<file path="src/rtl/program_loader.sv">
// Framed serial program loader: parses SYNC/LEN/(HI,LO)*/CSUM bytes into text RAM writes
// and holds the core in reset while loading. Optional checksum: PROGRAM_LOADER_CHECKSUM_EN.
module program_loader #(
  parameter int          ADDR_WIDTH        = 8,
  parameter int          INSTRUCTION_WIDTH = 4,
  parameter int          DATA_WIDTH        = ADDR_WIDTH + INSTRUCTION_WIDTH,
  parameter logic [7:0]  SYNC_BYTE         = 8'hA5
) (
  input  logic                  clk,
  input  logic                  reset,
  input  logic [7:0]            rx_data,
  input  logic                  rx_valid,
  output logic                  rx_ready,
  output logic                  program_write,
  output logic [DATA_WIDTH-1:0] program_cmd,
  output logic [ADDR_WIDTH-1:0] program_addr,
  output logic                  core_reset_n,
  output logic                  load_done,
  output logic                  load_error
);

  typedef enum logic [2:0] {
    S_IDLE, S_LEN, S_HI, S_LO, S_WRITE, S_CSUM, S_DONE, S_ERR
  } state_t;

  state_t                 state, state_nxt;
  logic [DATA_WIDTH-9:0]  hi_q;
  logic [7:0]             cnt_q;
  logic                   accept;
`ifdef PROGRAM_LOADER_CHECKSUM_EN
  logic [7:0]             csum_q;
`endif

  assign accept = rx_valid & rx_ready;

  always_comb begin
    state_nxt = state;
    case (state)
      S_IDLE, S_DONE, S_ERR:
        if (accept && rx_data == SYNC_BYTE) state_nxt = S_LEN;
      S_LEN:
        if (accept) begin
          if (rx_data == 8'd0)
`ifdef PROGRAM_LOADER_CHECKSUM_EN
            state_nxt = S_CSUM;
`else
            state_nxt = S_DONE;
`endif
          else
            state_nxt = S_HI;
        end
      S_HI:
        if (accept) state_nxt = S_LO;
      S_LO:
        if (accept) state_nxt = S_WRITE;
      S_WRITE:
        if (cnt_q != 8'd1) state_nxt = S_HI;
        else
`ifdef PROGRAM_LOADER_CHECKSUM_EN
          state_nxt = S_CSUM;
`else
          state_nxt = S_DONE;
`endif
`ifdef PROGRAM_LOADER_CHECKSUM_EN
      S_CSUM:
        if (accept) state_nxt = (rx_data == csum_q) ? S_DONE : S_ERR;
`endif
      default: state_nxt = S_IDLE;
    endcase
  end

  always_ff @(posedge clk) begin
    if (!reset) begin
      state        <= S_IDLE;
      hi_q         <= '0;
      cnt_q        <= '0;
      program_cmd  <= '0;
      program_addr <= '0;
`ifdef PROGRAM_LOADER_CHECKSUM_EN
      csum_q       <= '0;
`endif
    end else begin
      state <= state_nxt;
      case (state)
        S_LEN: if (accept) begin
          cnt_q        <= rx_data;
          program_addr <= '0;
`ifdef PROGRAM_LOADER_CHECKSUM_EN
          csum_q       <= '0;
`endif
        end
        S_HI: if (accept) begin
          hi_q <= rx_data[DATA_WIDTH-9:0];
`ifdef PROGRAM_LOADER_CHECKSUM_EN
          csum_q <= csum_q ^ rx_data;
`endif
        end
        // Word is assembled on LO acceptance so it is stable for the whole WRITE cycle.
        S_LO: if (accept) begin
          program_cmd <= {hi_q, rx_data};
`ifdef PROGRAM_LOADER_CHECKSUM_EN
          csum_q <= csum_q ^ rx_data;
`endif
        end
        S_WRITE: begin
          program_addr <= program_addr + ADDR_WIDTH'(1);
          cnt_q        <= cnt_q - 8'd1;
        end
        default: ;
      endcase
    end
  end

  assign rx_ready      = (state != S_WRITE);
  assign program_write = (state == S_WRITE);
  assign core_reset_n  = (state == S_IDLE) || (state == S_DONE);
  assign load_done     = (state == S_DONE);
`ifdef PROGRAM_LOADER_CHECKSUM_EN
  assign load_error    = (state == S_ERR);
`else
  assign load_error    = 1'b0;
`endif

endmodule

</file>
<file path="config.mk">
export PLATFORM = ihp-sg13g2
export DESIGN_NAME = program_loader
export DESIGN_NICKNAME = d
export VERILOG_FILES = /design/src/rtl/program_loader.sv
export SDC_FILE = /design/constraint.sdc
export NUM_CORES = 1
export LEC_CHECK = 0
export CAP_MARGIN = 25
export CORE_MARGIN = 22
export CORE_UTILIZATION = 45
export CTS_BUF_LIST = sg13g2_buf_8
export CTS_CLUSTER_DIAMETER = 200
export CTS_CLUSTER_SIZE = 7
export DETAILED_ROUTE_END_ITERATION = 6
export DONT_BUFFER_PORTS = 1
export HOLD_SLACK_MARGIN = 0.12
export SLEW_MARGIN = 20
export SYNTH_ARGS = -nofsm -noshare
export SYNTH_HDL_FRONTEND = slang
export SYNTH_SLANG_ARGS = --single-unit
</file>
<file path="constraint.sdc">
create_clock -name clk -period 1.4 [get_ports clk]
set_clock_uncertainty 0.1 [all_clocks]
set_input_delay 0.07 -clock clk [delete_from_list [all_inputs] [get_ports clk]]
set_output_delay 0.07 -clock clk [all_outputs]
set_load 0.05 [all_outputs]
</file>
==> results of run 1 <==
[flip-flops by register name (all words and copies together) (netlist names)]
name / flops
cnt_q: 8
program_addr: 8
hi_q: 4
program_cmd: 12
state: 3
[path summary, 6_finish.rpt]
| path | from | to | slack [ns] | cells past startpoint |
|---|---|---|---|---|
| max | state[2] | cnt_q[1] | 0.18 | 7 |
| min | rx_valid | state[0] | 0.14 | 4 |
| max reg2reg | state[2] | cnt_q[1] | 0.18 | 7 |
| min reg2reg | hi_q[3] | program_cmd[11] | 0.20 | 2 |
[stage by stage]
| step | setup WS (ns) | instances | instance area (µm²) | hold WS (ns) | total power (µW) |
|---|---|---|---|---|---|
| 2_1_floorplan | 0.207 | 248 | 3710 | 0.0544 | 2290 |
| 3_3_place_gp | 0.234 | 266 | 3750 | 0.0631 | 2400 |
| 3_5_place_dp | 0.206 | 266 | 3750 | 0.0646 | 2400 |
| 4_1_cts | 0.183 | 290 | 4150 | 0.132 | 3210 |
| 5_1_grt | 0.0907 | 290 | 4150 | 0.179 | 3350 |
| 6_report | 0.182 | 290 | 4150 | 0.144 | 3190 |
[per-layer routing]
metal / up-vias / GRT usage
Metal1: 895 / -
Metal4: 0 / 0
Metal2: 752 / 0.157
Metal5: - / 0
Metal3: 52 / 0.0834
[cells in the mapped netlist (all sizes together), types with 5 or more instances]
cell type	instances	area (µm²)
nand2b	8	83.5
nor2	22	160
a221oi	5	72.6
nand3	5	45.4
inv	10	58.1
a22oi	5	54.2
nand2	24	174
dfrbpq	35	1710
buf	13	181
o21ai	28	254
nor4	8	131
nor3	6	68.9
a21oi	27	256
[worst min-delay path: stages]
cell and delay (ns):
o21ai_1 0.04, o21ai_1 0.09, nor2b_1 0.07, a21oi_1 0.08
[power by group through the flow]
stage / sequential, µW / clock (µW) / combinational [µW]
2_1_floorplan: 1660 / 0 / 638
3_3_place_gp: 1650 / 0 / 753
3_5_place_dp: 1650 / 0 / 753
4_1_cts: 1640 / 779 / 787
5_1_grt: 1650 / 824 / 870
6_report: 1640 / 761 / 787
[what timing repair did]
action | CTS | global route
setup buffers | 0 | 0
hold buffers | 10 | 0
hold endpoints to repair | 26 | 0
resized for setup | 0 | 0
[kinds of logic (layout without fill, tap and decap cells)]
kind of cell / count (synthesis) / in the layout / share of synthesized area
flip-flops: 35 / 35 / 0.496
XOR/XNOR: 2 / 2 / 0.00840
buffers and inverters: 23 / 65 / 0.0693
AO/OA/AOI/OAI: 65 / 65 / 0.184
AND/OR/NAND/NOR: 87 / 87 / 0.238
other: 2 / 36 / 0.00420
[final cells by class]
type	instances	area (µm²)	area share
clock buffers	9	212	0.0511
clock inverters	5	27.2	0.00655
inverters	10	58.1	0.0140
multi-input cells	154	1490	0.359
flip-flops and latches	35	1710	0.413
tie cells	36	261	0.0629
repair buffers	41	392	0.0943
==> results by group, run 1 <==
Layout
  • Final Core Density: 0.547
  • Fill cell count: 447
  • Most frequent cells in the layout: 35 x dfrbpq_1, 35 x tiehi, 29 x buf_1
  • N_diodes: 0
  • Final net count: 298
  • Layout area overhead: 20.1%
  • Share of cells above drive strength 1: 0.0793

STA
  • Final Cycle Share: 0.870
  • Max-slew violations: 0
  • Fmax achieved: 821 MHz
  • Post-layout min period: 1.22 ns
  • Max-fanout violation count: 0
  • Least-Margin Pin Slew: 0.297 ns
  • Worst slew margin: 0.882
  • RSZ-0062 raised after global routing: false
  • Final Hold Viols: 0
  • Setup_tns: 0 ns
  • Setup violations, final: 0

Floorplan
  • Initial core utilization: 0.455
  • Die H: 132 µm
  • Die span in x: 132 µm
  • Die area: 17300 µm²
  • Tapcell Cnt: 0
  • Rows: 23
  • Core box area: 7600 µm²
  • IO Count: 36

Synth
  • Synth Flop Type: dfrbpq_1
  • Synthesized area: 3460 µm²
  • Sequential fraction of the synthesis area: 0.496
  • Count of mapped cells out of synthesis: 214
  • Synth Register Bits: 35
  • Synth warn: 1
  • Mean cell area of the mapped netlist: 16.2 µm²
  • Yosys cell types: 32

Place
  • IO Port Bufs: 0
  • Placer congestion estimate: 0.495
  • Post-DP HPWL: 5110 µm

Worst setup path
  • CP arrival: 1.16 ns
  • CP top delay family: simple AND/OR/NAND/NOR gates
  • CP Max Fanout: 7
  • Buf/Inv on CP: 2
  • Startpoint Class: flop
  • Crit Path Category: reg2reg
  • Critical path's largest stage delay: 0.25 ns
  • Req. time, crit path: 1.34 ns
  • Most used cell, CP: nand2b_2
  • Worst path slowest cell: dfrbpq_1
  • Crit. End Element: flop
  • Crit path cell chain: nand2b_2 > nand2b_2 > inv_2 > buf_1 > nand2_1 > a21oi_1 > nor4_2

Run
  • Number of max-cap violations: 0

Route
  • DR vias/cell: 5.86
  • Wirelength per Cell: 23.8 µm
  • Post-Route WL: 6900 µm
  • Metal3 wire length: 2860 µm
  • Metal2 WL: 3740 µm
  • Metal4 WL post-DR: 301 µm
  • DRT iter0 DRCs: 162
  • Top layer in use: Metal4
  • DR pass1 iterations: 4
  • DRC: 0
  • Vias after detailed routing: 1699
  • Antenna-violating nets left: 0

Clock network
  • H-tree levels: 3
  • Max clock buf depth: 2
  • Clock slew at reported path FFs: 0.03 ns
  • Clk root buf: buf_8
  • CTS sink count: 35
  • CTS tree: done
  • CTS Buf Count: 9
  • Clock Latency Late Sink: 0.17 ns

Power
  • Switching power: 886 µW
  • P per Cell Area: 767 nW/µm²
  • Combinational Power Share: 0.247
  • Sw Ratio: 0.278
  • Pleak: 0.229 µW
  • Clk pwr share: 0.239
  • Peak VDD IR: 5990 µV
  • Sequential share of power: 0.515
  • Internal power: 2300 µW

Global route
  • Largest net degree at the start of global routing: 9
  • First-pass GRT wire length: 11000 µm
  • Tot GR Track Use: 0.0578
  • Vias in the first global route: 1696
  • Antenna violations before repair: 0
  • Grt ovf: 0

Run status
  • Status: finished clean

Hold path
  • HP Class: in2reg
Note: power is estimated with default switching activity, not from simulation.
==> inputs of run 2 (changes only) <==
CAP_MARGIN = not set   (was 25)
clock period = 1.27 ns   (was 1.4 ns; I/O delays follow)
==> run 2 against run 1 <==
  * Design area up 1.3%
  * Setup slack worse by 0.12 ns
  * Critical endpoint is now cnt_q[2]
  * Register-to-register slack worse by 0.12 ns
  * Fmax up 1.2%
  * Die area unchanged
  * Combinational power up 9.8%
  * First-iteration DRC count down 44%
  * Hold slack better by 0.031 ns
  * Clock-buffer cell count unchanged
==> results by group, run 2 (synthesized netlist as in run 1, its figures left out) <==
STA
  • RSZ-0062 raised after global routing: false
  • Setup violations, final: 0
  • Max-slew violations: 0
  • Post-layout min period: 1.20 ns
  • Least-Margin Pin Slew: 0.294 ns
  • Final Hold Viols: 0
  • Final Cycle Share: 0.948
  • Hold WS: 0.175 ns
  • Max-fanout violation count: 0
  • Setup_tns: 0 ns
  • Worst slew margin: 0.883
  • Fmax achieved: 831 MHz

Power
  • Clk pwr share: 0.239
  • Pleak: 0.229 µW
  • Sw Ratio: 0.278
  • Sequential share of power: 0.516
  • Switching power: 981 µW
  • Peak VDD IR: 7090 µV
  • P per Cell Area: 838 nW/µm²
  • Combinational Power Share: 0.245
  • Internal power: 2550 µW

Layout
  • Most common cell after layout, fill and taps aside: buf_1
  • Layout area overhead: 21.7%
  • Final Cell Area: 4210 µm²
  • Reg area: 1710 µm²
  • Final net count: 304
  • Most flop-heavy register: program_cmd
  • Fill cell count: 435
  • N_diodes: 0
  • Regs by FF count: program_cmd x12, cnt_q x8, program_addr x8
  • Final Core Density: 0.554
  • Multi-input gate area: 1500 µm²
  • Most frequent cells in the layout: 36 x buf_1, 35 x dfrbpq_1, 35 x tiehi
  • Max reg flops: 12
  • Share of cells above drive strength 1: 0.0777

Clock network
  • CTS Buf Count: 9
  • Clock slew at reported path FFs: 0.03 ns
  • Max clock buf depth: 2
  • H-tree levels: 3
  • CTS sink count: 35
  • Clk root buf: buf_8
  • CTS tree: done
  • Clock Latency Late Sink: 0.17 ns

Worst setup path
  • FF-to-FF path depth: 6
  • Req. time, crit path: 1.21 ns
  • Reg-to-reg endpoint: cnt_q[2]
  • Crit. End Element: flop
  • Crit Path Category: reg2reg
  • CP Max Fanout: 6
  • Worst R2R Setup Slack: 0.07 ns
  • CP arrival: 1.15 ns
  • Worst R2R Start: state[0]
  • Startpoint Class: flop

Route
  • Wirelength per Cell: 23.2 µm
  • Vias after detailed routing: 1711
  • DRT iter0 DRCs: 90
  • Post-Route WL: 6860 µm
  • DRC: 0
  • Antenna-violating nets left: 0
  • DR vias/cell: 5.78
  • DR pass1 iterations: 4

Run
  • Number of max-cap violations: 0

Global route
  • First-pass GRT wire length: 11100 µm
  • Metal2 usage: 0.149
  • Metal3 Use GR: 0.0885
  • Antenna violations before repair: 0
  • Tot GR Track Use: 0.0581
  • GR peak layer: Metal2
  • Vias in the first global route: 1762
  • Metal4 GRT Util: 0.00269
  • Largest net degree at the start of global routing: 9
  • Grt ovf: 0

Hold path
  • Worst Min Path Start: rx_valid
  • Hold EP: state[0]
  • Hold depth: 4
  • HP Class: in2reg

Place
  • DP Area: 3780 µm²
  • Placer congestion estimate: 0.496
  • IO Port Bufs: 0
  • Post-DP HPWL: 5200 µm

Floorplan
  • Die area: 17300 µm²
  • Core box area: 7600 µm²
  • Die span in x: 132 µm
  • IO Count: 36
  • Die H: 132 µm
  • Rows: 23
  • Tapcell Cnt: 0
  • Initial core utilization: 0.455

Run status
  • Status: finished clean
run 2: changes by cell type in the layout (fill, tap and decap cells not counted):
cell	before	now
buf_2	2	1
nor4_1	4	3
nor4_2	4	5
buf_1	29	36
run 2: power groups by stage:
| stage | logic (µW) | clock network [µW] | registers (µW) |
|---|---|---|---|
| floorplan | 703 | 0 | 1830 |
| global placement | 816 | 0 | 1830 |
| detailed placement | 820 | 0 | 1830 |
| CTS | 852 | 864 | 1820 |
| global route | 964 | 908 | 1830 |
| finish | 864 | 842 | 1820 |
run 2: timing repair:
| item | CTS | global route |
|---|---|---|
| endpoints found under the hold margin | 23 | 0 |
| setup endpoints to repair | 0 | 8 |
| setup buffers | 0 | 2 |
| resized for setup | 0 | 2 |
| hold buffers | 10 | 0 |
run 2: metrics by stage:
stage	worst slack, ns	power [µW]	instances
floorplan	0.0773	2530	248
global placement	0.109	2640	270
detailed placement	0.102	2650	270
CTS	0.0645	3530	294
global route	0.00738	3700	296
finish	0.0661	3530	296
run 2: cell type report:
type                    count  share of cell area
clock buffers               9              0.0505
repair buffers             47               0.103
multi-input cells         154               0.357
inverters                  10              0.0138
clock inverters             5             0.00647
tie cells                  36              0.0621
flip-flops and latches     35               0.408
run 2: worst max-delay path by stage:
stage	startpoint	end	slack [ns]	cells after the start
5_1_grt	state[0]	program_write	0.007	4
4_1_cts	state[0]	program_write	0.06	4
3_5_place_dp	state[0]	cnt_q[2]	0.10	6
3_3_place_gp	state[0]	cnt_q[6]	0.11	6
2_1_floorplan	program_addr[2]	program_addr[6]	0.08	5
6_report	state[0]	cnt_q[2]	0.07	6
run 2: metal layers:
| layer | share of wire | wire length, µm |
|---|---|---|
| Metal3 | 0.42 | 2910 |
| Metal5 | 0 | 0 |
| Metal2 | 0.54 | 3700 |
| Metal4 | 0.038 | 258 |
run 2: worst max-delay path, cell delays in order (launching register included):
cell	delay, ns
dfrbpq_1	0.21
nand2b_2	0.15
nand2b_2	0.17
buf_1	0.14
o21ai_1	0.13
a221oi_1	0.10
nor2_1	0.07
==> inputs of run 3 (changes only) <==
CTS_BUF_LIST = not set   (was sg13g2_buf_8)
==> run 3 against run 2 <==
  * First-iteration DRC count fell by 14%
  * Final cell count did not move
  * Sequential power barely moved
  * Clock-buffer cell count did not move
  * Total power fell by 8.4%
  * Die area did not move
  * Via count fell by 1.1%
==> results by group, run 3 (synthesized netlist as in run 1, its figures left out) <==
Clock network
  • H-tree levels: 3
  • Clock Latency Late Sink: 0.22 ns
  • Max clock buf depth: 2
  • Clock slew at reported path FFs: 0.04 ns
  • Clk root buf: buf_4
  • CTS tree: done
  • CTS Buf Count: 9
  • CTS sink count: 35

Floorplan
  • Initial core utilization: 0.455
  • Tapcell Cnt: 0
  • Die H: 132 µm
  • Die area: 17300 µm²
  • Core box area: 7600 µm²
  • IO Count: 36
  • Rows: 23
  • Die span in x: 132 µm

Worst setup path
  • FF-to-FF path depth: 6
  • Critical Path Source: state[0]
  • Startpoint Class: flop
  • Worst Setup EP: cnt_q[3]
  • CP Max Fanout: 6
  • CP top delay family: simple AND/OR/NAND/NOR gates
  • Worst path slowest cell: dfrbpq_1
  • Critical path's largest stage delay: 0.22 ns
  • Buf/Inv on CP: 1
  • Crit Path Category: reg2reg
  • CP Depth: 6
  • Reg-to-reg endpoint: cnt_q[3]
  • CP arrival: 1.21 ns
  • Most used cell, CP: nand2b_2
  • Crit. End Element: flop
  • Crit path cell chain: nand2b_2 > nand2b_2 > buf_1 > nor4_2 > a22oi_1 > a21oi_1
  • Worst R2R Start: state[0]
  • Req. time, crit path: 1.26 ns
  • Worst R2R Setup Slack: 0.06 ns

Power
  • Total power: 3230 µW
  • P per Cell Area: 781 nW/µm²
  • Internal power: 2290 µW
  • Switching power: 935 µW
  • Sequential share of power: 0.562
  • Combinational Power Share: 0.272
  • Peak VDD IR: 7060 µV
  • Pleak: 0.231 µW
  • Clk pwr share: 0.166
  • Sw Ratio: 0.289

Global route
  • First-pass GRT wire length: 11100 µm
  • Vias in the first global route: 1761
  • Tot GR Track Use: 0.0576
  • Grt ovf: 0
  • Antenna violations before repair: 0
  • Largest net degree at the start of global routing: 9

Run
  • Number of max-cap violations: 0

Route
  • DRC: 0
  • Metal2 WL: 3730 µm
  • DR vias/cell: 5.72
  • Post-Route WL: 6850 µm
  • Metal3 wire length: 2910 µm
  • Antenna-violating nets left: 0
  • DR pass1 iterations: 4
  • DRT iter0 DRCs: 77
  • Vias after detailed routing: 1692
  • Wirelength per Cell: 23.1 µm
  • Metal4 WL post-DR: 209 µm

Place
  • Placer congestion estimate: 0.496
  • DP Area: 3780 µm²
  • Post-DP HPWL: 5200 µm
  • IO Port Bufs: 0

STA
  • Setup violations, final: 0
  • Least-Margin Pin Slew: 0.294 ns
  • Max-fanout violation count: 0
  • Final Hold Viols: 0
  • Post-layout min period: 1.21 ns
  • Fmax achieved: 826 MHz
  • Setup_tns: 0 ns
  • Max-slew violations: 0
  • Worst slew margin: 0.883
  • Final Cycle Share: 0.954

Layout
  • Multi-input gate area: 1490 µm²
  • Max reg flops: 12
  • Layout area overhead: 19.6%
  • Most frequent cells in the layout: 35 x dfrbpq_1, 35 x tiehi, 30 x buf_1
  • N_diodes: 0
  • Share of cells above drive strength 1: 0.0946
  • Final net count: 304
  • Reg area: 1710 µm²
  • Final Cell Area: 4140 µm²
  • Regs by FF count: program_cmd x12, cnt_q x8, program_addr x8
  • Fill cell count: 437
  • Most flop-heavy register: program_cmd

Hold path
  • HP Class: in2reg

Run status
  • Status: finished clean
-- run 3: changes by cell type in the layout (fill, tap and decap cells not counted), moves of 5 or more --
cell | previous run | this run
buf_4 | 0 | 10
buf_1 | 36 | 30
buf_2 | 1 | 6
buf_8 | 9 | 0
-- run 3: per-layer routing --
metal / share of wire / GRT usage
Metal2: 0.54 / 0.149
Metal4: 0.031 / 0.00269
Metal3: 0.43 / 0.0871
Metal5: 0 / 0
-- run 3: power groups by stage --
stage                     clock network [µW]  registers [µW]  logic, µW
after floorplan                            0            1830        703
after global placement                     0            1830        816
after detailed placement                   0            1830        820
after CTS                                557            1810        852
after global routing                     602            1830        982
final                                    536            1810        879
-- run 3: worst min-delay path by stage --
stage	from	end	cells past startpoint
after floorplan	reset	cnt_q[0]	2
after global placement	reset	cnt_q[0]	2
after detailed placement	reset	cnt_q[0]	2
after CTS	rx_data[7]	state[0]	4
after global routing	rx_data[7]	state[0]	4
final	rx_data[7]	state[0]	4
-- run 3: area by class of cell --
cell class / instances / share of cell area
Sequential cell: 35 / 0.415
Multi-Input combinational cell: 154 / 0.360
Timing Repair Buffer: 47 / 0.109
Tie cell: 36 / 0.0632
Clock buffer: 9 / 0.0316
Inverter: 10 / 0.0149
Clock inverter: 5 / 0.00658
-- run 3: worst min-delay path, cell delays in order --
cell and delay (ns):
and4_1 0.07, nand3_1 0.04, nor2b_1 0.18, a21oi_1 0.11
-- run 3: metrics by stage --
stage	hold WS [ns]	util	setup WS, ns	std cells
2_1_floorplan	0.0479	-	0.0773	248
3_3_place_gp	0.0583	0.497	0.109	270
3_5_place_dp	0.0603	0.497	0.102	270
4_1_cts	0.157	0.540	0.00179	294
5_1_grt	0.196	0.544	-0.00195	296
6_report	0.177	0.544	0.0589	296
-- run 3: timing repair --
item / 4_1_cts / 5_1_grt
hold buffers: 10 / 0
endpoints found under the hold margin: 28 / 0
resized for setup: 0 / 9
setup buffers: 0 / 2
endpoints found under the setup margin: 0 / 8
